The PDK used here is ASAP7 with modified .lib files: the timing, capacitance and power values were changed, while the .lef, .gds and wire RC files are unchanged. All results below are for the modified .lib, and differ from what the original PDK gives.

`src/rtl/ili_seq_ctrl_if.sv`:
```
// Control/status bundle between the display sequencer controller and its surroundings.
// The master side drives the requests and done pulses; the slave side is the controller.
interface ili_seq_ctrl_if #(
    parameter int unsigned FRAME_W = 16
) ();
    logic               i_ena_btn;
    logic               i_stop;
    logic               i_resets_sent;
    logic               i_command_sent;
    logic               i_frame_sent;
    logic [1:0]         o_state_leds;
    logic               o_error;
    logic               o_reset_ini_ena;
    logic               o_send_comm_ena;
    logic               o_command;
    logic [3:0]         o_retry_cnt;
    logic [FRAME_W-1:0] o_frame_cnt;

    modport master (
        output i_ena_btn, i_stop, i_resets_sent, i_command_sent, i_frame_sent,
        input  o_state_leds, o_error, o_reset_ini_ena, o_send_comm_ena, o_command,
        input  o_retry_cnt, o_frame_cnt
    );

    modport slave (
        input  i_ena_btn, i_stop, i_resets_sent, i_command_sent, i_frame_sent,
        output o_state_leds, o_error, o_reset_ini_ena, o_send_comm_ena, o_command,
        output o_retry_cnt, o_frame_cnt
    );
endinterface

```
`src/rtl/ili_seq_ctrl.sv`:
```
// Run controller for an ILI display: reset sequence, init command list, then frame loop,
// with per-phase handshake timeout, bounded retry and an error park state.
module ili_seq_ctrl #(
    parameter int unsigned TIMEOUT_CYC = 1_000_000,
    parameter int unsigned MAX_RETRY   = 3,
    parameter int unsigned FRAME_W     = 16
) (
    input logic          clk,
    input logic          rst,
    ili_seq_ctrl_if.slave bus_io
);

    localparam int unsigned     TmoW     = (TIMEOUT_CYC > 2) ? $clog2(TIMEOUT_CYC) : 1;
    localparam logic [TmoW-1:0] TmoLast  = TmoW'(TIMEOUT_CYC - 1);
    localparam logic [3:0]      MaxRetry = 4'(MAX_RETRY);

    typedef enum logic [2:0] {
        StIdle  = 3'd0,
        StReset = 3'd1,
        StInit  = 3'd2,
        StLoop  = 3'd3,
        StError = 3'd4
    } state_e;

    state_e             state_q;
    logic [TmoW-1:0]    tmo_q;
    logic [3:0]         retry_q;
    logic [FRAME_W-1:0] frame_q;
    logic               btn_q;

    logic btn_rise;
    logic tmo_hit;
    logic retry_ok;

    assign btn_rise = bus_io.i_ena_btn & ~btn_q;
    assign tmo_hit  = (tmo_q == TmoLast);
    assign retry_ok = (retry_q < MaxRetry);

    always_ff @(posedge clk) begin
        if (rst) begin
            state_q <= StIdle;
            tmo_q   <= '0;
            retry_q <= '0;
            frame_q <= '0;
            btn_q   <= 1'b0;
        end else begin
            btn_q <= bus_io.i_ena_btn;
            tmo_q <= '0;
            if (bus_io.i_stop && (state_q != StIdle)) begin
                state_q <= StIdle;
            end else begin
                case (state_q)
                    StIdle, StError: begin
                        // Stop in IDLE suppresses a simultaneous start edge
                        if (btn_rise && !bus_io.i_stop) begin
                            state_q <= StReset;
                            retry_q <= '0;
                            frame_q <= '0;
                        end
                    end
                    StReset, StInit: begin
                        if ((state_q == StReset) ? bus_io.i_resets_sent
                                                 : bus_io.i_command_sent) begin
                            state_q <= (state_q == StReset) ? StInit : StLoop;
                        end else if (tmo_hit) begin
                            if (retry_ok) begin
                                state_q <= StReset;
                                retry_q <= retry_q + 4'd1;
                            end else begin
                                state_q <= StError;
                            end
                        end else begin
                            tmo_q <= tmo_q + TmoW'(1);
                        end
                    end
                    StLoop: begin
                        if (bus_io.i_frame_sent) begin
                            frame_q <= frame_q + FRAME_W'(1);
                        end
                    end
                    default: state_q <= StIdle;
                endcase
            end
        end
    end

    always_comb begin
        bus_io.o_state_leds    = 2'b00;
        bus_io.o_error         = 1'b0;
        bus_io.o_reset_ini_ena = 1'b0;
        bus_io.o_send_comm_ena = 1'b0;
        bus_io.o_command       = 1'b0;
        case (state_q)
            StReset: begin
                bus_io.o_state_leds    = 2'b10;
                bus_io.o_reset_ini_ena = 1'b1;
            end
            StInit: begin
                bus_io.o_state_leds    = 2'b01;
                bus_io.o_send_comm_ena = 1'b1;
            end
            StLoop: begin
                bus_io.o_state_leds    = 2'b11;
                bus_io.o_send_comm_ena = 1'b1;
                bus_io.o_command       = 1'b1;
            end
            StError: bus_io.o_error = 1'b1;
            default: ;
        endcase
    end

    assign bus_io.o_retry_cnt = retry_q;
    assign bus_io.o_frame_cnt = frame_q;

endmodule

```
`src/flat_wrapper.sv`:
```
// flat-port wrapper written by rule: the top's interface ports become plain ports
module ili_seq_ctrl_flat 
#(
    parameter int unsigned TIMEOUT_CYC = 1_000_000,
    parameter int unsigned MAX_RETRY   = 3,
    parameter int unsigned FRAME_W     = 16
)
  (clk, rst, bus_io_i_ena_btn, bus_io_i_stop, bus_io_i_resets_sent, bus_io_i_command_sent, bus_io_i_frame_sent, bus_io_o_state_leds, bus_io_o_error, bus_io_o_reset_ini_ena, bus_io_o_send_comm_ena, bus_io_o_command, bus_io_o_retry_cnt, bus_io_o_frame_cnt);
  ili_seq_ctrl_if #(.FRAME_W(FRAME_W)) bus_io_i ();
  input logic clk;
  input logic rst;
  input wire logic [$bits(bus_io_i.i_ena_btn)-1:0] bus_io_i_ena_btn;
  input wire logic [$bits(bus_io_i.i_stop)-1:0] bus_io_i_stop;
  input wire logic [$bits(bus_io_i.i_resets_sent)-1:0] bus_io_i_resets_sent;
  input wire logic [$bits(bus_io_i.i_command_sent)-1:0] bus_io_i_command_sent;
  input wire logic [$bits(bus_io_i.i_frame_sent)-1:0] bus_io_i_frame_sent;
  output wire logic [$bits(bus_io_i.o_state_leds)-1:0] bus_io_o_state_leds;
  output wire logic [$bits(bus_io_i.o_error)-1:0] bus_io_o_error;
  output wire logic [$bits(bus_io_i.o_reset_ini_ena)-1:0] bus_io_o_reset_ini_ena;
  output wire logic [$bits(bus_io_i.o_send_comm_ena)-1:0] bus_io_o_send_comm_ena;
  output wire logic [$bits(bus_io_i.o_command)-1:0] bus_io_o_command;
  output wire logic [$bits(bus_io_i.o_retry_cnt)-1:0] bus_io_o_retry_cnt;
  output wire logic [$bits(bus_io_i.o_frame_cnt)-1:0] bus_io_o_frame_cnt;
  assign bus_io_i.i_ena_btn = bus_io_i_ena_btn;
  assign bus_io_i.i_stop = bus_io_i_stop;
  assign bus_io_i.i_resets_sent = bus_io_i_resets_sent;
  assign bus_io_i.i_command_sent = bus_io_i_command_sent;
  assign bus_io_i.i_frame_sent = bus_io_i_frame_sent;
  assign bus_io_o_state_leds = bus_io_i.o_state_leds;
  assign bus_io_o_error = bus_io_i.o_error;
  assign bus_io_o_reset_ini_ena = bus_io_i.o_reset_ini_ena;
  assign bus_io_o_send_comm_ena = bus_io_i.o_send_comm_ena;
  assign bus_io_o_command = bus_io_i.o_command;
  assign bus_io_o_retry_cnt = bus_io_i.o_retry_cnt;
  assign bus_io_o_frame_cnt = bus_io_i.o_frame_cnt;
  ili_seq_ctrl #(.TIMEOUT_CYC(TIMEOUT_CYC), .MAX_RETRY(MAX_RETRY), .FRAME_W(FRAME_W)) u_core (.clk(clk), .rst(rst), .bus_io(bus_io_i));
endmodule
```
`config.mk`:
```
export PLATFORM = asap7
export DESIGN_NAME = ili_seq_ctrl_flat
export DESIGN_NICKNAME = d
export VERILOG_FILES = /design/src/rtl/ili_seq_ctrl_if.sv /design/src/rtl/ili_seq_ctrl.sv /design/src/flat_wrapper.sv
export SDC_FILE = /design/constraint.sdc
export NUM_CORES = 1
export LEC_CHECK = 0
export ABC_CLOCK_PERIOD_IN_PS = 1350
export BUFFER_PORTS_ARGS = -buffer_cell BUFx4_ASAP7_75t_R
export CAP_MARGIN = 30
export CORE_MARGIN = 1
export CORE_UTILIZATION = 60
export CORNER = TC
export DETAILED_ROUTE_END_ITERATION = 6
export PLACE_DENSITY = 0.84
export SKIP_CTS_REPAIR_TIMING = 1
export SLEW_MARGIN = 20
export SYNTH_ARGS = -nofsm -noshare
export SYNTH_HDL_FRONTEND = slang
export SYNTH_SLANG_ARGS = --single-unit
export TC_NLDM_LIB_FILES = /design/modified/asap7sc7p5t_AO_RVT_TT_nldm_211120.lib /design/modified/asap7sc7p5t_INVBUF_RVT_TT_nldm_220122.lib /design/modified/asap7sc7p5t_OA_RVT_TT_nldm_211120.lib /design/modified/asap7sc7p5t_SIMPLE_RVT_TT_nldm_211120.lib /design/modified/asap7sc7p5t_SEQ_RVT_TT_nldm_220123.lib
```
`constraint.sdc`:
```
# times in ps, capacitances in fF
create_clock -name clk -period 1350 [get_ports clk]
set_input_delay 135 -clock clk [delete_from_list [all_inputs] [get_ports clk]]
set_output_delay 135 -clock clk [all_outputs]
set_load 0.5 [all_outputs]
```
`asap7_excerpts/config.mk`:
```
# From asap7/config.mk (excerpt)
# A value set with ?= is a default, which the design's own settings replace.
export DONT_USE_CELLS          = *x1p*_ASAP7* *xp*_ASAP7*
export DONT_USE_CELLS          += SDF* ICG*
export IO_PLACER_H             ?= M4
export IO_PLACER_V             ?= M5
export PLACE_DENSITY ?= 0.60
export MIN_ROUTING_LAYER       ?= M2
export MIN_CLK_ROUTING_LAYER   ?= M4
export MAX_ROUTING_LAYER       ?= M7
```
`asap7_excerpts/tech.lef`:
```
# From asap7/lef/asap7_tech_1x_201209.lef (excerpt)
LAYER M2
  TYPE ROUTING ;
  DIRECTION HORIZONTAL ;
  WIDTH 0.018 ;
  PITCH 0.045 0.036 ;
END M2
LAYER M3
  TYPE ROUTING ;
  DIRECTION VERTICAL ;
  PITCH 0.036 ;
  WIDTH 0.018 ;
END M3
LAYER M4
  TYPE ROUTING ;
  DIRECTION HORIZONTAL ;
  PITCH 0.048 ;
  WIDTH 0.024 ;
END M4
LAYER M5
  TYPE ROUTING ;
  DIRECTION VERTICAL ;
  PITCH 0.048 ;
  WIDTH 0.024 ;
END M5
LAYER M6
  TYPE ROUTING ;
  DIRECTION HORIZONTAL ;
  PITCH 0.064 ;
  WIDTH 0.032 ;
END M6
LAYER M7
  TYPE ROUTING ;
  DIRECTION VERTICAL ;
  PITCH 0.064 ;
  WIDTH 0.032 ;
  TYPE ROUTING ;
  DIRECTION VERTICAL ;
END M7
# From asap7/lef/asap7sc7p5t_28_R_1x_220121a.lef (excerpt)
SITE asap7sc7p5t
  CLASS CORE ;
  SIZE 0.054 BY 0.270 ;
END asap7sc7p5t
```
`asap7_excerpts/setRC.tcl`:
```
# From asap7/setRC.tcl (excerpt)
# kohm/um and fF/um, for estimates until the routed wires are extracted.
set_layer_rc -layer M2 -resistance 4.62311E-02 -capacitance 1.84542E-01
set_layer_rc -layer M3 -resistance 3.63251E-02 -capacitance 1.53955E-01
set_layer_rc -layer M4 -resistance 2.03083E-02 -capacitance 1.89434E-01
set_layer_rc -layer M5 -resistance 1.93005E-02 -capacitance 1.71593E-01
set_layer_rc -layer M6 -resistance 1.18619E-02 -capacitance 1.76146E-01
set_layer_rc -layer M7 -resistance 1.25311E-02 -capacitance 1.47030E-01
set_wire_rc -signal -resistance 3.23151E-02 -capacitance 1.73323E-01
set_wire_rc -clock -resistance 5.13971E-02 -capacitance 1.44549E-01
```
`asap7_excerpts/modified/cells.lib`:
```
/* modified .lib (not the original values) */
/* An excerpt, not the whole library; the values are the modified ones that the flow read. It holds,
   for a selection of cell families, the type with the most total area after synthesis of the first
   run. It also covers part of the worst setup path after synthesis of the first run. Some of that
   path's arcs have their delay table, with only the index points near the path's slews and loads.
   Of an arc's conditions, only those that set its delay on the path are kept. The other tables are
   samples, cut to their first index points. All files have the units and conditions of the first.
   Everything else is left out. */
/* /design/modified/asap7sc7p5t_AO_RVT_TT_nldm_211120.lib (modified) */
library (asap7sc7p5t_AO_RVT_TT_nldm_211120) {
  delay_model : table_lookup;
  capacitive_load_unit (1,ff);
  leakage_power_unit : "1pW";
  time_unit : "1ps";
  voltage_unit : "1V";
  input_threshold_pct_fall : 50;
  input_threshold_pct_rise : 50;
  nom_voltage : 0.7;
  output_threshold_pct_fall : 50;
  output_threshold_pct_rise : 50;
  slew_lower_threshold_pct_fall : 10;
  slew_lower_threshold_pct_rise : 10;
  slew_upper_threshold_pct_fall : 90;
  slew_upper_threshold_pct_rise : 90;
  lu_table_template (delay_template_7x7_x1) {
    variable_1 : input_net_transition;
    variable_2 : total_output_net_capacitance;
  }
  cell (AOI21x1_ASAP7_75t_R) {
    area : 0.11664;
    leakage_power () {
      value : 179.012;
    }
    pin (Y) {
      direction : output;
      function : "(!A1 * !B) + (!A2 * !B)";
      timing () {
        related_pin : "A1";
        timing_sense : negative_unate;
        timing_type : combinational;
        cell_rise (delay_template_7x7_x1) {
          index_1 ("5, 10");
          index_2 ("0.36, 0.72, 1.44");
          values ( \
            "10.9379, 12.9834, 16.9139", \
            "12.6075, 14.6336, 18.5875" \
          );
        }
      }
    }
    pin (A1) {
      direction : input;
      capacitance : 1.02352;
    }
    pin (A2) {
      direction : input;
      capacitance : 0.886226;
    }
    pin (B) {
      direction : input;
      capacitance : 1.04362;
    }
  }
}
/* /design/modified/asap7sc7p5t_INVBUF_RVT_TT_nldm_220122.lib (modified) */
library (asap7sc7p5t_INVBUF_RVT_TT_nldm_211120) {
  lu_table_template (delay_template_7x7_x1) {
    variable_1 : input_net_transition;
    variable_2 : total_output_net_capacitance;
  }
  cell (BUFx2_ASAP7_75t_R) {
    area : 0.0729;
    leakage_power () {
      value : 173.261;
    }
    pin (Y) {
      direction : output;
      function : "A";
      timing () {
        related_pin : "A";
        timing_sense : positive_unate;
        timing_type : combinational;
        cell_rise (delay_template_7x7_x1) {
          index_1 ("5, 10, 20");
          index_2 ("1.44, 2.88");
          values ( \
            "21.0811, 25.2085", \
            "23.294, 27.3347", \
            "27.3155, 31.3834" \
          );
        }
      }
    }
    pin (A) {
      direction : input;
      capacitance : 0.55565;
    }
  }
  cell (INVx1_ASAP7_75t_R) {
    area : 0.04374;
    leakage_power () {
      value : 61.9021;
    }
    pin (Y) {
      direction : output;
      function : "!A";
      timing () {
        related_pin : "A";
        timing_sense : negative_unate;
        timing_type : combinational;
        cell_rise (delay_template_7x7_x1) {
          index_1 ("5, 10");
          index_2 ("0.72, 1.44");
          values ( \
            "13.538, 19.2889", \
            "17.0507, 22.7672" \
          );
        }
      }
    }
    pin (A) {
      direction : input;
      capacitance : 0.570334;
    }
  }
}
/* /design/modified/asap7sc7p5t_OA_RVT_TT_nldm_211120.lib (modified) */
library (asap7sc7p5t_OA_RVT_TT_nldm_211120) {
  lu_table_template (delay_template_7x7_x1) {
    variable_1 : input_net_transition;
    variable_2 : total_output_net_capacitance;
  }
  cell (OAI21x1_ASAP7_75t_R) {
    area : 0.11664;
    leakage_power () {
      value : 102.262;
    }
    pin (Y) {
      direction : output;
      function : "(!A1 * !A2) + (!B)";
      timing () {
        related_pin : "A1";
        timing_sense : negative_unate;
        timing_type : combinational;
        cell_rise (delay_template_7x7_x1) {
          index_1 ("5, 10, 20");
          index_2 ("0.72, 1.44, 2.88");
          values ( \
            "17.977, 22.9356, 32.7767", \
            "20.6166, 25.625, 35.5282", \
            "26.0916, 31.36, 41.2977" \
          );
        }
      }
    }
    pin (A1) {
      direction : input;
      capacitance : 1.25701;
    }
    pin (A2) {
      direction : input;
      capacitance : 1.07632;
    }
    pin (B) {
      direction : input;
      capacitance : 1.41328;
    }
  }
}
/* /design/modified/asap7sc7p5t_SIMPLE_RVT_TT_nldm_211120.lib (modified) */
library (asap7sc7p5t_SIMPLE_RVT_TT_nldm_211120) {
  lu_table_template (delay_template_7x7_x1) {
    variable_1 : input_net_transition;
    variable_2 : total_output_net_capacitance;
  }
  power_lut_template (power_template_7x7_x1) {
    variable_1 : input_transition_time;
    variable_2 : total_output_net_capacitance;
  }
  cell (AND2x4_ASAP7_75t_R) {
    area : 0.1458;
    pin (Y) {
      direction : output;
      function : "(A * B)";
      timing () {
        related_pin : "B";
        timing_sense : positive_unate;
        timing_type : combinational;
        cell_rise (delay_template_7x7_x1) {
          index_1 ("10, 20, 40");
          index_2 ("2.88, 5.76");
          values ( \
            "39.3489, 46.3302", \
            "45.5853, 52.549", \
            "55.1316, 62.2695" \
          );
        }
      }
    }
    pin (A) {
      direction : input;
      capacitance : 1.17624;
    }
    pin (B) {
      direction : input;
      capacitance : 1.13438;
    }
  }
  cell (AND3x1_ASAP7_75t_R) {
    area : 0.08748;
    leakage_power () {
      value : 73.5548;
    }
    pin (Y) {
      direction : output;
      function : "(A * B * C)";
      internal_power () {
        related_pin : "C";
        rise_power (power_template_7x7_x1) {
          index_1 ("5, 10");
          index_2 ("0.72, 1.44");
          values ( \
            "0.0874963, 0.091313", \
            "0.0846191, 0.0882609" \
          );
        }
      }
    }
    pin (A) {
      direction : input;
      capacitance : 0.678218;
    }
    pin (B) {
      direction : input;
      capacitance : 0.635967;
    }
    pin (C) {
      direction : input;
      capacitance : 0.635133;
    }
  }
  cell (NAND2x1_ASAP7_75t_R) {
    area : 0.08748;
    leakage_power () {
      value : 108.57;
    }
    pin (Y) {
      direction : output;
      function : "(!A) + (!B)";
      timing () {
        related_pin : "A";
        timing_sense : negative_unate;
        timing_type : combinational;
        cell_rise (delay_template_7x7_x1) {
          index_1 ("5, 10, 20");
          index_2 ("0.72, 1.44, 2.88");
          values ( \
            "14.8393, 19.0781, 27.3456", \
            "17.2923, 21.6702, 29.9102", \
            "22.5235, 26.8189, 35.161" \
          );
        }
      }
      internal_power () {
        related_pin : "B";
        rise_power (power_template_7x7_x1) {
          index_1 ("5, 10");
          index_2 ("0.72, 1.44");
          values ( \
            "0.224918, 0.233865", \
            "0.21607, 0.22308" \
          );
        }
      }
    }
    pin (A) {
      direction : input;
      capacitance : 1.0892;
    }
    pin (B) {
      direction : input;
      capacitance : 1.08936;
    }
  }
  cell (NOR2x1_ASAP7_75t_R) {
    area : 0.08748;
    leakage_power () {
      value : 109.144;
    }
    pin (Y) {
      direction : output;
      function : "(!A * !B)";
      timing () {
        related_pin : "A";
        timing_sense : negative_unate;
        timing_type : combinational;
        cell_rise (delay_template_7x7_x1) {
          index_1 ("5, 10");
          index_2 ("0.72, 1.44, 2.88");
          values ( \
            "15.0038, 19.5394, 28.4746", \
            "17.4345, 22.0059, 30.9876" \
          );
        }
      }
    }
    pin (A) {
      direction : input;
      capacitance : 1.05143;
    }
    pin (B) {
      direction : input;
      capacitance : 1.06804;
    }
  }
  cell (OR3x1_ASAP7_75t_R) {
    area : 0.08748;
    leakage_power () {
      value : 129.41;
    }
    pin (Y) {
      direction : output;
      function : "(A) + (B) + (C)";
    }
    pin (A) {
      direction : input;
      capacitance : 0.573764;
    }
    pin (B) {
      direction : input;
      capacitance : 0.53647;
    }
    pin (C) {
      direction : input;
      capacitance : 0.536748;
    }
  }
  cell (OR5x1_ASAP7_75t_R) {
    area : 0.11664;
    pin (Y) {
      direction : output;
      function : "(A) + (B) + (C) + (D) + (E)";
      timing () {
        related_pin : "E";
        timing_sense : positive_unate;
        timing_type : combinational;
        cell_fall (delay_template_7x7_x1) {
          index_1 ("40, 80");
          index_2 ("2.88, 5.76");
          values ( \
            "94.5477, 112.216", \
            "102.046, 119.877" \
          );
        }
      }
    }
    pin (A) {
      direction : input;
      capacitance : 0.501161;
    }
    pin (B) {
      direction : input;
      capacitance : 0.455577;
    }
    pin (C) {
      direction : input;
      capacitance : 0.453966;
    }
    pin (D) {
      direction : input;
      capacitance : 0.454577;
    }
    pin (E) {
      direction : input;
      capacitance : 0.490766;
    }
  }
  cell (XNOR2x2_ASAP7_75t_R) {
    area : 0.16038;
    leakage_power () {
      value : 267.287;
    }
    pin (Y) {
      direction : output;
      function : "(A * B) + (!A * !B)";
    }
    pin (A) {
      direction : input;
      capacitance : 1.08937;
    }
    pin (B) {
      direction : input;
      capacitance : 1.05319;
    }
  }
  cell (XOR2x2_ASAP7_75t_R) {
    area : 0.16038;
    pin (Y) {
      direction : output;
      function : "(A * !B) + (!A * B)";
      timing () {
        related_pin : "B";
        timing_sense : negative_unate;
        timing_type : combinational;
        when : "A";
        cell_rise (delay_template_7x7_x1) {
          index_1 ("20, 40");
          index_2 ("1.44, 2.88");
          values ( \
            "73.9692, 81.3978", \
            "85.4868, 93.0443" \
          );
        }
      }
    }
    pin (A) {
      direction : input;
      capacitance : 1.03134;
    }
    pin (B) {
      direction : input;
      capacitance : 1.08867;
    }
  }
}
/* /design/modified/asap7sc7p5t_SEQ_RVT_TT_nldm_220123.lib (modified) */
library (asap7sc7p5t_SEQ_RVT_TT_nldm_220123) {
  lu_table_template (delay_template_7x7) {
    variable_1 : input_net_transition;
    variable_2 : total_output_net_capacitance;
  }
  power_lut_template (passive_power_template_7x1) {
    variable_1 : input_transition_time;
  }
  cell (DFFHQNx1_ASAP7_75t_R) {
    area : 0.2916;
    leakage_power () {
      value : 234.332;
    }
    pin (QN) {
      direction : output;
      function : "IQN";
      timing () {
        related_pin : "CLK";
        timing_sense : non_unate;
        timing_type : rising_edge;
        cell_fall (delay_template_7x7) {
          index_1 ("5, 10, 20");
          index_2 ("2.88, 5.76");
          values ( \
            "117.3, 142.029", \
            "120.759, 145.489", \
            "127.269, 152.004" \
          );
        }
      }
    }
    pin (CLK) {
      direction : input;
      capacitance : 0.569683;
      internal_power () {
        when : "(!D * !QN)";
        fall_power (passive_power_template_7x1) {
          index_1 ("5, 10");
          values ( \
            "0.59679, 0.593221" \
          );
        }
      }
    }
    pin (D) {
      direction : input;
      capacitance : 0.670586;
    }
    ff (IQN,IQNN) {
      clocked_on : "CLK";
      next_state : "!D";
    }
  }
}
```
# results with the modified .lib
# Word level (Yosys, flattened, before mapping)
# Index checks and enable logic that the tools add are counted.
# totals
ramBits	0
memories	0
out_inout_bits	26
register_bits	44
latchBits	0
mem_bits_ro	0
# classes
order_cmp	1
mux	20
n_reduce_logical	15
shift	0
n_addsub	3
eq_ne	11
bitwise	5
div	0
n_mul	0
# op_table
operator	count
$mux 16	2
$pmux 16 s2	1
$add 20x1->20 const B	1
$eq 20x20->1 const B	1
$add 16x1->16 const B	1
$mux 4	4
$mux 3	4
$pmux 3 s3	1
$pmux 4 s2	1
$reduce_or 2->1	4
$eq 3x2->1 const B	2
$mux 1	6
$ne 2x1->1 const B	3
$pmux 2 s3	1
$reduce_and 6->1	1
$reduce_or 5->1	1
$add 4x1->4 const B	1
$lt 4x2->1 const B	1
$ne 2x2->1 const B	2
$not 1->1	4
$reduce_and 4->1	1
$reduce_bool 2->1	2
$eq 3x1->1 const B	1
$eq 3x3->1 const B	1
7 further kinds	8

# Depth between registers and ports, before layout
# Gate-level depths: netlist of the first run.
# depth
ltp_word	5
depth_mapped	8
ltp_nobuf	6

# Worst setup path after synthesis of the first run
# Ideal clock, no wire load.
# synth_path
kind	flip-flop to flip-flop
start	reg u_core.tmo_q[0]
end	reg u_core.tmo_q[19]
stages_incl_launch_ff	7
path_slack_ps	699.0
t_arrival_ps	609.5
setup_ps	41.5
path_cell_list	DFFHQNx1 > OR4x1 > OR4x2 > OR5x1 > OR4x1 > XOR2x2 > AND2x4
# synth_between
elab_chain_len	2
elab_cells_between_ends	3
cone_classes	1 x add/sub; 1 x eq/ne; 1 x reduce/logical
# synth_lines
element	line_no	text
start, declared	ili_seq_ctrl.sv:26	logic [TmoW-1:0] tmo_q;
start signal, assigned	ili_seq_ctrl.sv:73	tmo_q <= tmo_q + TmoW'(1);
parallel branches: the longest is 2 deep, another holds $add 20x1->20	--	
# Several ways; the timed one is not identified.
# A chain may end at the register's enable or synchronous reset.

# Worst setup path in the final report of the first run
# layout_path
start	reg u_core.state_q[0]
end	reg u_core.frame_q[10] (netlist: u_core.bus_io.o_frame_cnt[10])
# layout_between
elab_chain_len	4
elab_cells_between_ends	12
cone_classes	4 x eq/ne; 1 x mux; 1 x bitwise; 6 x reduce/logical
# layout_lines
element	line_no	text
start, declared	ili_seq_ctrl.sv:25	state_e state_q;
start signal, assigned	ili_seq_ctrl.sv:41	state_q <= StIdle;
start signal, assigned	ili_seq_ctrl.sv:50	state_q <= StIdle;
start signal, assigned	ili_seq_ctrl.sv:56	state_q <= StReset;
$eq 3x3->1 (tied with other cells)	ili_seq_ctrl.sv:52	case (state_q)
$reduce_or 2->1 or $logic_and 1x1->1 (tied branches)	ili_seq_ctrl.sv:52, ili_seq_ctrl.sv:49	
$ne 2x1->1 (no source line) (tied with other cells)	--	
$reduce_and 4->1 (no source line)	--	
end signal, assigned	ili_seq_ctrl.sv:78	frame_q <= frame_q + FRAME_W'(1);
end, declared	ili_seq_ctrl.sv:28	logic [FRAME_W-1:0] frame_q;
# Parallel ways exist; a longest one is shown, timed or not.

# Use of the excerpt's cells after synthesis of the first run
# synth_cell_usage
lib_cell	count	total_area_um2
DFFHQNx1	44	12.830
AND3x1	28	2.449
NAND2x1	27	2.362
OR3x1	21	1.837
OAI21x1	12	1.400
INVx1	31	1.356
AOI21x1	7	0.816
BUFx2	10	0.729
OR5x1	6	0.700
XNOR2x2	4	0.642
XOR2x2	3	0.481
NOR2x1	4	0.350
AND2x4	1	0.146
types not in the excerpt (13)	54	5.584
total	252	31.682

# Worst setup path after synthesis of the first run, arc by arc
# Ideal clock, no wire load.
# synth_path_start
kind	flip-flop to flip-flop
launch_clock_arrival_ps	0.0
# synth_path_arcs
lib_cell	pins	edge_in_out	in_slew_ps	output_load_fF	arc_delay_ps	t_out_ps
DFFHQNx1	CLK -> QN	rise -> fall	0.0	4.46	127.4	127.4
OR4x1	A -> Y	fall -> fall	89.4	3.33	95.1	222.5
OR4x2	B -> Y	fall -> fall	49.4	4.69	93.0	315.5
OR5x1	E -> Y	fall -> fall	44.6	3.30	98.0	413.5
OR4x1	D -> Y	fall -> fall	52.5	1.70	74.2	487.7
XOR2x2	B -> Y	fall -> rise	33.0	1.13	79.8	567.5
AND2x4	B -> Y	rise -> rise	23.6	0.67	41.9	609.5
# synth_path_end
t_arrival_ps	609.5
required_time_ps	1308.5
path_slack_ps	699.0

# results with the modified .lib
==> results of run 1 <==
## how the worst min path moves through the flow
stage                     slack (ps)                           end                    startpoint  depth (start not counted)
after floorplan                  122  u_core.bus_io.o_frame_cnt[0]  u_core.bus_io.o_frame_cnt[0]                          2
after global placement           143              u_core.tmo_q[15]              u_core.tmo_q[15]                          2
after detailed placement         145              u_core.tmo_q[15]              u_core.tmo_q[15]                          2
after CTS                         59  u_core.bus_io.o_retry_cnt[0]                           rst                          2
after global routing              57  u_core.bus_io.o_retry_cnt[0]                           rst                          2
final                             61  u_core.bus_io.o_retry_cnt[0]                           rst                          2
## critical path: stages (launching register included)
cell and delay, ps:
DFFHQNx1 173, INVx1 103, AND4x1 99, OAI21x1 91, OR4x1 105, XNOR2x2 73
AND2x2 43
## metal layers
| metal | routed length, µm | track usage (%) | vias to the layer above |
|---|---|---|---|
| M7 | 0 | 0 | - |
| M6 | 0 | 0 | 0 |
| M5 | 12 | 1.97 | 0 |
| M4 | 35 | 2.27 | 15 |
| M3 | 234 | 14.2 | 101 |
| M2 | 220 | 18.0 | 1182 |
| M1 | - | - | 913 |
## registers in the layout (all words and copies together), names as in the netlist
register,count
u_core.tmo_q,20
u_core.btn_q,1
u_core.state_q,3
u_core.bus_io.o_retry_cnt,4
u_core.bus_io.o_frame_cnt,16
## cell usage after synthesis
cell type / instances
DFFHQNx1: 44
INVx1: 31
AND3x1: 28
NAND2x1: 27
OR3x1: 21
AND2x2: 12
OAI21x1: 12
BUFx2: 10
OR2x2: 9
OR4x1: 9
AOI21x1: 7
OA211x2: 6
OA21x2: 6
OR5x1: 6
NOR2x1: 4
XNOR2x2: 4
AND4x1: 3
XOR2x2: 3
AND5x1: 2
AO21x1: 2
AND2x4: 1
BUFx6f: 1
NAND3x1: 1
NOR3x1: 1
OA31x2: 1
OR4x2: 1
## power by group
| part | total [mW] | internal [mW] | switching (mW) |
|---|---|---|---|
| combinational | 0.0106 | 0.00437 | 0.00616 |
| sequential | 0.0417 | 0.0407 | 0.00101 |
| clock | 0.0179 | 0.00384 | 0.0141 |
## logic make-up (layout without fill, tap and decap cells)
kind of cell,Yosys count,in the layout,share of synthesized area (%)
xor+xnor,7,7,3.54
flops,44,44,40.5
compound gates,34,34,12.4
buf+inv,42,72,7.04
simple gates,125,125,36.5
## stage by stage
stage          area (µm²)  power (mW)  setup WS [ps]
4_1_cts              36.2      0.0705            639
3_3_place_gp         35.7      0.0540            663
5_1_grt              36.2      0.0720            619
3_5_place_dp         35.7      0.0540            652
6_report             36.2      0.0702            634
2_1_floorplan        31.7      0.0522            699
## area by class of cell
cell class / count / area, µm²
Clock buffer: 5 / 0.365
Sequential cell: 44 / 12.8
Timing Repair Buffer: 33 / 3.35
Clock inverter: 3 / 0.204
Multi-Input combinational cell: 166 / 16.6
Tap cell: 52 / 1.52
Inverter: 31 / 1.36
Fill cell: 294 / 14.6
==> results.py, run 1 <==
metrics = {
    "floorplanning": {
        "io_pins": 33,
        "dieArea_um2": 85.9,
        "start_util_pct": 62.4,
        "num_rows": 26,
        "chipWidth_um": 9.27,
        "core-area_um2": 50.8,
        "die_y_um": 9.27,
    },
    "logic_synthesis": {
        "syn-cell-area_um2": 31.7,
        "syn_nets": 259,
        "seq_area_frac_synth_pct": 40.5,
        "yosys_warnings": 1,
        "syn_area_per_cell_um2": 0.126,
        "yosys-top-cells-area": "DFFHQNx1 (40%), AND3x1 (7.7%), NAND2x1 (7.5%)",
        "synth_top_cell_by_area": "DFFHQNx1",
        "synth-seq-cells": 44,
        "synthCells": 252,
        "netlist.area_leader.share_pct": 40.5,
        "ys_types": 26,
    },
    "finish": {
        "fin_nets": 288,
        "drive_gt1_share_pct": 29.4,
        "areaGrowthSynthToFinish_pct": 14.4,
        "utilization_pct": 71.4,
        "layout_common_cells": "DFFHQNx1 (44), INVx1 (32), BUFx4 (32)",
        "final_cells": 334,
        "final_common_cell": "DFFHQNx1",
        "antennaDiodeCount": 0,
    },
    "clock_tree": {
        "cts.sinks": 44,
        "cts_buffers": 5,
        "insertion_delay_ps": 72,
        "cts-root-buf": "BUFx2",
        "cts_tree": "built",
        "cts_max_level": 2,
        "clockBufferDepth": 2,
        "clk_pin_slew_ps": 52,
    },
    "global_route": {
        "grt_first_pass_wirelength_um": 861,
        "track_usage_pct": 7.46,
        "gr-total-overflow": 0,
        "grt_pass1_vias": 2055,
        "grt_max_degree": 21,
    },
    "setup_path": {
        "cp-end-kind": "flop",
        "critPathCapture": "u_core.bus_io.o_frame_cnt[10]",
        "r2r_setup_slack_ps": 634,
        "path_class": "reg -> reg",
        "reg2reg_depth": 6,
        "required_ps": 1395,
        "start_kind": "flop",
        "r2r-start": "u_core.state_q[0]",
        "path_max_fanout": 16,
        "rr_endpoint": "u_core.bus_io.o_frame_cnt[10]",
        "crit_arrival_ps": 761,
        "critical_path.startpoint": "u_core.state_q[0]",
    },
    "routing": {
        "vias_per_cell": 6.62,
        "antenna_left": 0,
        "via_count": 2211,
        "drt_iter0_drc": 46,
        "route.detailed.drc": 0,
        "wl_per_cell_um": 1.50,
        "dr.pass1.iters": 3,
        "drt-total-wl_um": 502,
    },
    "power_and_ir_drop": {
        "powerDensity_mw_per_mm2": 1940,
        "ir_drop_mv": 0.483,
        "p_leak_nw": 37.5,
    },
    "timing": {
        "worstMarginPinSlew_ps": 229,
        "hold_viol_final": 0,
        "fin_crit_sh_pct": 53.1,
        "finClkSkew_ps": 8.16,
        "timing.final.crit_period_ps": 716,
        "drv_slew": 0,
        "tns_ps": 0,
        "max_freq_ghz": 1.40,
        "rsz0062_at_grt": "no",
        "setup_violations": 0,
        "hold_ws_ps": 61.4,
        "slew_headroom_pct": 28.6,
    },
    "run": {
        "drv_cap": 0,
    },
    "place": {
        "port-buffer-count": 32,
        "dpl.hpwl_um": 382,
        "place_congestion": 0.557,
        "placed_cells": 326,
    },
    "status": {
        "run_status": "finished, final reports clean",
    },
    "min_path": {
        "min_path_type": "in -> reg",
    },
}
Note: power is estimated with default switching activity, not from simulation.
==> inputs of run 2 (changes only) <==
Settings changed: ABC_AREA from default to 1, ABC_CLOCK_PERIOD_IN_PS 1350 to 660, CORE_UTILIZATION 60 to 59, PLACE_DENSITY 0.84 to 0.82.
Clock period 1350 ps to 660 ps, I/O delays scaled along.
# results with the modified .lib
==> run 2 against run 1 <==
Cell area up 25%. Worst setup slack worse by 600 ps. Critical endpoint is now u_core.tmo_q[17]. Sequential share of layout area down 7.1 points. Combinational power rose to 3.6 times the previous value. Non-clock buffer count up 7. Critical path depth up 3. Global-route usage down 0.17 points. Power up 130%. First-iteration DRC count up 22%. Utilization down 2.6 points. Clock skew up 0.46 ps.
==> results.py, run 2 <==
metrics = {
    "min_path": {
        "min_from": "bus_io_i_ena_btn",
        "hold_depth": 2,
        "min_path_type": "in -> reg",
        "min_to": "u_core.btn_q",
    },
    "place": {
        "dpl.hpwl_um": 462,
        "place_congestion": 0.546,
        "port-buffer-count": 32,
    },
    "timing": {
        "timing.final.crit_period_ps": 628,
        "fin_crit_sh_pct": 95.2,
        "max_freq_ghz": 1.59,
        "drv_slew": 0,
        "finClkSkew_ps": 8.62,
        "worstMarginPinSlew_ps": 141,
        "slew_headroom_pct": 56.0,
        "setup_violations": 0,
        "hold_viol_final": 0,
    },
    "floorplanning": {
        "core-area_um2": 66.0,
        "dieArea_um2": 104,
        "start_util_pct": 60.2,
        "io_pins": 33,
        "num_rows": 30,
        "chipWidth_um": 10.2,
        "die_y_um": 10.2,
    },
    "global_route": {
        "gr-total-overflow": 0,
        "track_usage_pct": 7.29,
        "grt_first_pass_wirelength_um": 1000,
        "grt_pass1_vias": 2461,
        "grt_max_degree": 20,
    },
    "logic_synthesis": {
        "synth-seq-cells": 44,
        "yosys_warnings": 1,
        "syn-cell-area_um2": 39.8,
        "synthCells": 323,
        "synth_top_cell_by_area": "DFFHQNx1",
        "yosysMostFrequentCell": "INVx1",
        "netlist.area_leader.share_pct": 32.3,
        "async_flop_share_pct": 0,
        "ys_top_cells_by_count": "INVx1 (57), NOR2x1 (49), DFFHQNx1 (44)",
        "syn_nets": 330,
        "ys_types": 29,
        "yosys_most_used_dff": "DFFHQNx1",
        "yosys-top-cells-area": "DFFHQNx1 (32%), NOR2x1 (11%), AOI21x1 (10%)",
        "syn_area_per_cell_um2": 0.123,
        "seq_area_frac_synth_pct": 32.3,
    },
    "clock_tree": {
        "clk_pin_slew_ps": 59,
        "cts.sinks": 44,
        "insertion_delay_ps": 72,
        "cts_max_level": 2,
        "cts_buffers": 5,
        "clockBufferDepth": 2,
        "cts-root-buf": "BUFx2",
        "cts_tree": "built",
    },
    "routing": {
        "antenna_left": 0,
        "drt_iter0_drc": 56,
        "m3_length_um": 276,
        "m4_length_um": 39,
        "drt-total-wl_um": 572,
        "vias_per_cell": 5.96,
        "wl_per_cell_um": 1.35,
        "wl_m2_um": 237,
        "via_count": 2532,
        "dr.pass1.iters": 4,
        "route.detailed.drc": 0,
    },
    "finish": {
        "drive_gt1_share_pct": 23.6,
        "final_common_cell": "INVx1",
        "fin_nets": 371,
        "layout_common_cells": "INVx1 (57), NOR2x1 (49), DFFHQNx1 (44)",
        "antennaDiodeCount": 0,
        "utilization_pct": 68.7,
        "areaGrowthSynthToFinish_pct": 14.1,
        "regMostFlops": "u_core.tmo_q",
        "n_fill_cell": 345,
        "largest_reg_flops": 20,
    },
    "setup_path": {
        "required_ps": 704,
        "r2r_setup_slack_ps": 32,
        "max_stage_delay_ps": 151,
        "crit_arrival_ps": 673,
        "path_class": "reg -> reg",
        "path_max_fanout": 7,
        "slowest_stage": "DFFHQNx1",
        "cp_cell_sequence": "NOR2x2, NAND2x2, NOR2x1, NAND2x1, INVx1, NAND2x1, NOR2x1, AO21x1, AOI21x1",
        "cp-end-kind": "flop",
        "start_kind": "flop",
        "r2r-start": "u_core.tmo_q[0]",
        "reg2reg_depth": 9,
        "rr_endpoint": "u_core.tmo_q[17]",
    },
    "power_and_ir_drop": {
        "powerDensity_mw_per_mm2": 3530,
        "swShare_pct": 34.5,
        "seqPwrFrac_pct": 53.2,
        "p_leak_nw": 46.0,
        "pwr-share-comb_pct": 23.7,
        "power_mw": 0.160,
        "ir_drop_mv": 1.11,
        "netSwitchingPower_mw": 0.0553,
        "p_int_mw": 0.105,
        "pwr-share-clk_pct": 23.1,
    },
    "status": {
        "run_status": "finished, final reports clean",
    },
    "run": {
        "drv_cap": 0,
    },
}
[run 2: cell types whose count changed after synthesis, moves of 11 or more]
cell / change
INVx1: +26
AO21x1: +11
AND3x1: -24
NOR2x1: +45
AOI21x1: +28
NAND3x1: +14
OR3x1: -16
[run 2: worst max path at each step]
stage                    start          endpoint  slack [ps]  cells past startpoint
4_1_cts        u_core.tmo_q[0]  u_core.tmo_q[17]          21                      9
6_report       u_core.tmo_q[0]  u_core.tmo_q[17]          32                      9
5_1_grt        u_core.tmo_q[0]  u_core.tmo_q[17]        -0.2                      9
3_3_place_gp   u_core.tmo_q[0]  u_core.tmo_q[17]          63                      9
3_5_place_dp   u_core.tmo_q[0]  u_core.tmo_q[19]          49                      9
2_1_floorplan  u_core.tmo_q[0]  u_core.tmo_q[17]          70                      9
[run 2: area by class of cell]
class	count	area, µm²	area share, %
multi-input combinational	211	23.4	51.6
sequential	44	12.8	28.3
timing repair buffer	40	3.95	8.71
inverter	62	2.86	6.30
tap	60	1.75	3.85
clock buffer	5	0.365	0.803
clock inverter	3	0.204	0.450
[run 2: worst max-delay path, delay by kind of cell, from the launching register on]
kind,cells,cell delay (ps)
buffers and inverters,1,44
flip-flops,1,151
AO/OA/AOI/OAI,2,73
AND/OR/NAND/NOR,6,331
[run 2: stage by stage]
| stage | hold WS (ps) | TNS, ps | cells | area [µm²] | worst slack (ps) |
|---|---|---|---|---|---|
| 2_1_floorplan | 82.7 | 0 | 323 | 39.8 | 70.5 |
| 3_3_place_gp | 102 | 0 | 415 | 44.7 | 62.5 |
| 3_5_place_dp | 102 | 0 | 415 | 44.7 | 48.7 |
| 4_1_cts | -2.67 | 0 | 423 | 45.2 | 21.3 |
| 5_1_grt | 14.1 | -0.231 | 425 | 45.4 | -0.231 |
| 6_report | 19.2 | 0 | 425 | 45.4 | 31.5 |
[run 2: logic make-up (layout without fill, tap and decap cells)]
family / Yosys count / count (layout) / share of synthesized area [%]
XOR/XNOR: 8 / 8 / 3.23
AND/OR/NAND/NOR: 135 / 135 / 35.1
flip-flops: 44 / 44 / 32.3
buffers and inverters: 68 / 110 / 8.83
adder cells (fa/ha/maj): 1 / 1 / 0.367
AO/OA/AOI/OAI: 67 / 67 / 20.2
[run 2: power by group through the flow]
stage / sequential, mW / combinational, mW / clock [mW]
after floorplan: 0.0892 / 0.0308 / 0
after global placement: 0.0890 / 0.0375 / 0
after detailed placement: 0.0890 / 0.0377 / 0
after CTS: 0.0852 / 0.0379 / 0.0383
after global routing: 0.0853 / 0.0398 / 0.0399
final: 0.0852 / 0.0380 / 0.0370
[run 2: routing by layer]
metal | part of all wire (%) | GRT usage [%]
M7 | 0 | 0
M6 | 0 | 0
M5 | 3.1 | 1.58
M4 | 6.8 | 2.32
M3 | 48 | 14.9
M2 | 41 | 16.4
==> inputs of run 3 (changes only) <==
Settings changed: CORE_UTILIZATION 59 to 40, PLACE_DENSITY 0.82 to default.
# results with the modified .lib
==> run 3 against run 2 <==
Cell area grew 0.58%. Count of clock-buffer cells in the layout did not move. Non-clock buffer count decreased by 1. Largest cell class unchanged. Utilization is 21 points lower. Largest power group unchanged. Clock power increased by 2%. Cell count grew 2.6%. Power down 0.12%. Sequential cell count stayed put. Die area up 37%.
==> results.py, run 3 (synthesized netlist as in run 2, its figures left out) <==
metrics = {
    "routing": {
        "via_count": 2495,
        "route.detailed.drc": 0,
        "drt-total-wl_um": 590,
        "vias_per_cell": 5.72,
        "antenna_left": 0,
        "wl_per_cell_um": 1.35,
        "dr.pass1.iters": 2,
        "drt_iter0_drc": 28,
    },
    "power_and_ir_drop": {
        "powerDensity_mw_per_mm2": 3500,
        "ir_drop_mv": 1.22,
        "p_leak_nw": 45.9,
    },
    "timing": {
        "fin_ws_ps": 38.5,
        "tns_ps": 0,
        "hold_viol_final": 0,
        "slew_headroom_pct": 51.1,
        "drv_slew": 0,
        "rsz0062_at_grt": "no",
        "max_freq_ghz": 1.61,
        "worstMarginPinSlew_ps": 157,
        "timing.final.crit_period_ps": 621,
        "finClkSkew_ps": 7.85,
        "setup_violations": 0,
        "fin_crit_sh_pct": 94.2,
    },
    "status": {
        "run_status": "finished, final reports clean",
    },
    "floorplanning": {
        "start_util_pct": 41.2,
        "io_pins": 33,
        "dieArea_um2": 143,
        "num_rows": 36,
        "core-area_um2": 96.6,
        "die_y_um": 12.0,
        "chipWidth_um": 12.0,
    },
    "setup_path": {
        "required_ps": 708,
        "start_kind": "flop",
        "reg2reg_depth": 9,
        "path_class": "reg -> reg",
        "path_max_fanout": 7,
        "crit_arrival_ps": 670,
        "cp-end-kind": "flop",
    },
    "place": {
        "place_congestion": 0.505,
        "port-buffer-count": 32,
        "dpl.hpwl_um": 476,
        "dpl_worst_slack_ps": 41.1,
    },
    "finish": {
        "multi_input_area_um2": 23.4,
        "n_fill_cell": 527,
        "regMostFlops": "u_core.tmo_q",
        "final_common_cell": "INVx1",
        "largest_reg_flops": 20,
        "areaGrowthSynthToFinish_pct": 14.8,
        "antennaDiodeCount": 0,
        "drive_gt1_share_pct": 23.4,
        "fin_nets": 370,
        "ff_latch_area_um2": 12.8,
        "layout_common_cells": "INVx1 (57), NOR2x1 (49), DFFHQNx1 (44)",
    },
    "clock_tree": {
        "cts-root-buf": "BUFx2",
        "insertion_delay_ps": 74,
        "cts_buffers": 5,
        "cts.sinks": 44,
        "cts_max_level": 2,
        "clockBufferDepth": 2,
        "cts_tree": "built",
        "clk_pin_slew_ps": 59,
    },
    "run": {
        "drv_cap": 0,
    },
    "min_path": {
        "hold_depth": 3,
        "min_path_type": "in -> reg",
    },
    "global_route": {
        "grt_first_pass_wirelength_um": 1060,
        "track_usage_pct": 5.38,
        "grt_pass1_vias": 2472,
        "grt_max_degree": 14,
        "gr-total-overflow": 0,
    },
}
-- run 3: path summary, 6_finish.rpt --
check        slack (ps)                          from                           end
min                  18                           rst  u_core.bus_io.o_retry_cnt[0]
max reg2reg          39               u_core.tmo_q[0]              u_core.tmo_q[19]
min reg2reg         109  u_core.bus_io.o_retry_cnt[3]  u_core.bus_io.o_retry_cnt[3]
max                  39               u_core.tmo_q[0]              u_core.tmo_q[19]
-- run 3: stage by stage --
stage | cell area [µm²] | util, % | cells | total power [mW] | hold WS (ps)
detailed placement | 44.9 | 46.5 | 426 | 0.126 | 103
finish | 45.7 | 47.3 | 436 | 0.160 | 18.0
global route | 45.7 | 47.3 | 436 | 0.165 | 14.2
CTS | 45.5 | 47.1 | 434 | 0.161 | -2.87
floorplan | 39.8 | - | 323 | 0.120 | 82.7
global placement | 44.9 | 46.5 | 426 | 0.126 | 103
-- run 3: where the power goes --
group          switching (mW)  internal [mW]  total [mW]  leakage, nW
Combinational          0.0242         0.0126      0.0368         35.4
Sequential            0.00179         0.0838      0.0856         9.83
Clock                  0.0298        0.00777      0.0376        0.681
Total                  0.0558          0.104       0.160         45.9
-- run 3: critical path: stages, from the launching register on --
cell and delay (ps):
DFFHQNx1 150, NOR2x2 64, NAND2x2 55, NOR2x1 47
NAND2x1 39, INVx1 43, NAND2x1 46, NOR2x1 76
AO21x1 55, AOI21x1 19
-- run 3: layout make-up --
| type | count | area share [%] |
|---|---|---|
| Inverter | 62 | 6.26 |
| Clock inverter | 3 | 0.447 |
| Clock buffer | 5 | 0.798 |
| Sequential cell | 44 | 28.1 |
| Multi-Input combinational cell | 211 | 51.3 |
| Timing Repair Buffer | 39 | 8.46 |
| Tap cell | 72 | 4.60 |
-- run 3: metal layers --
layer  GRT usage, %  vias to the layer above  wire length (µm)
M4             1.45                       21                24
M7                0                        -                 0
M6                0                        0                 0
M1                -                     1101                 -
M2             13.0                     1310               276
M3             10.3                       63               273
M5             1.47                        0                15
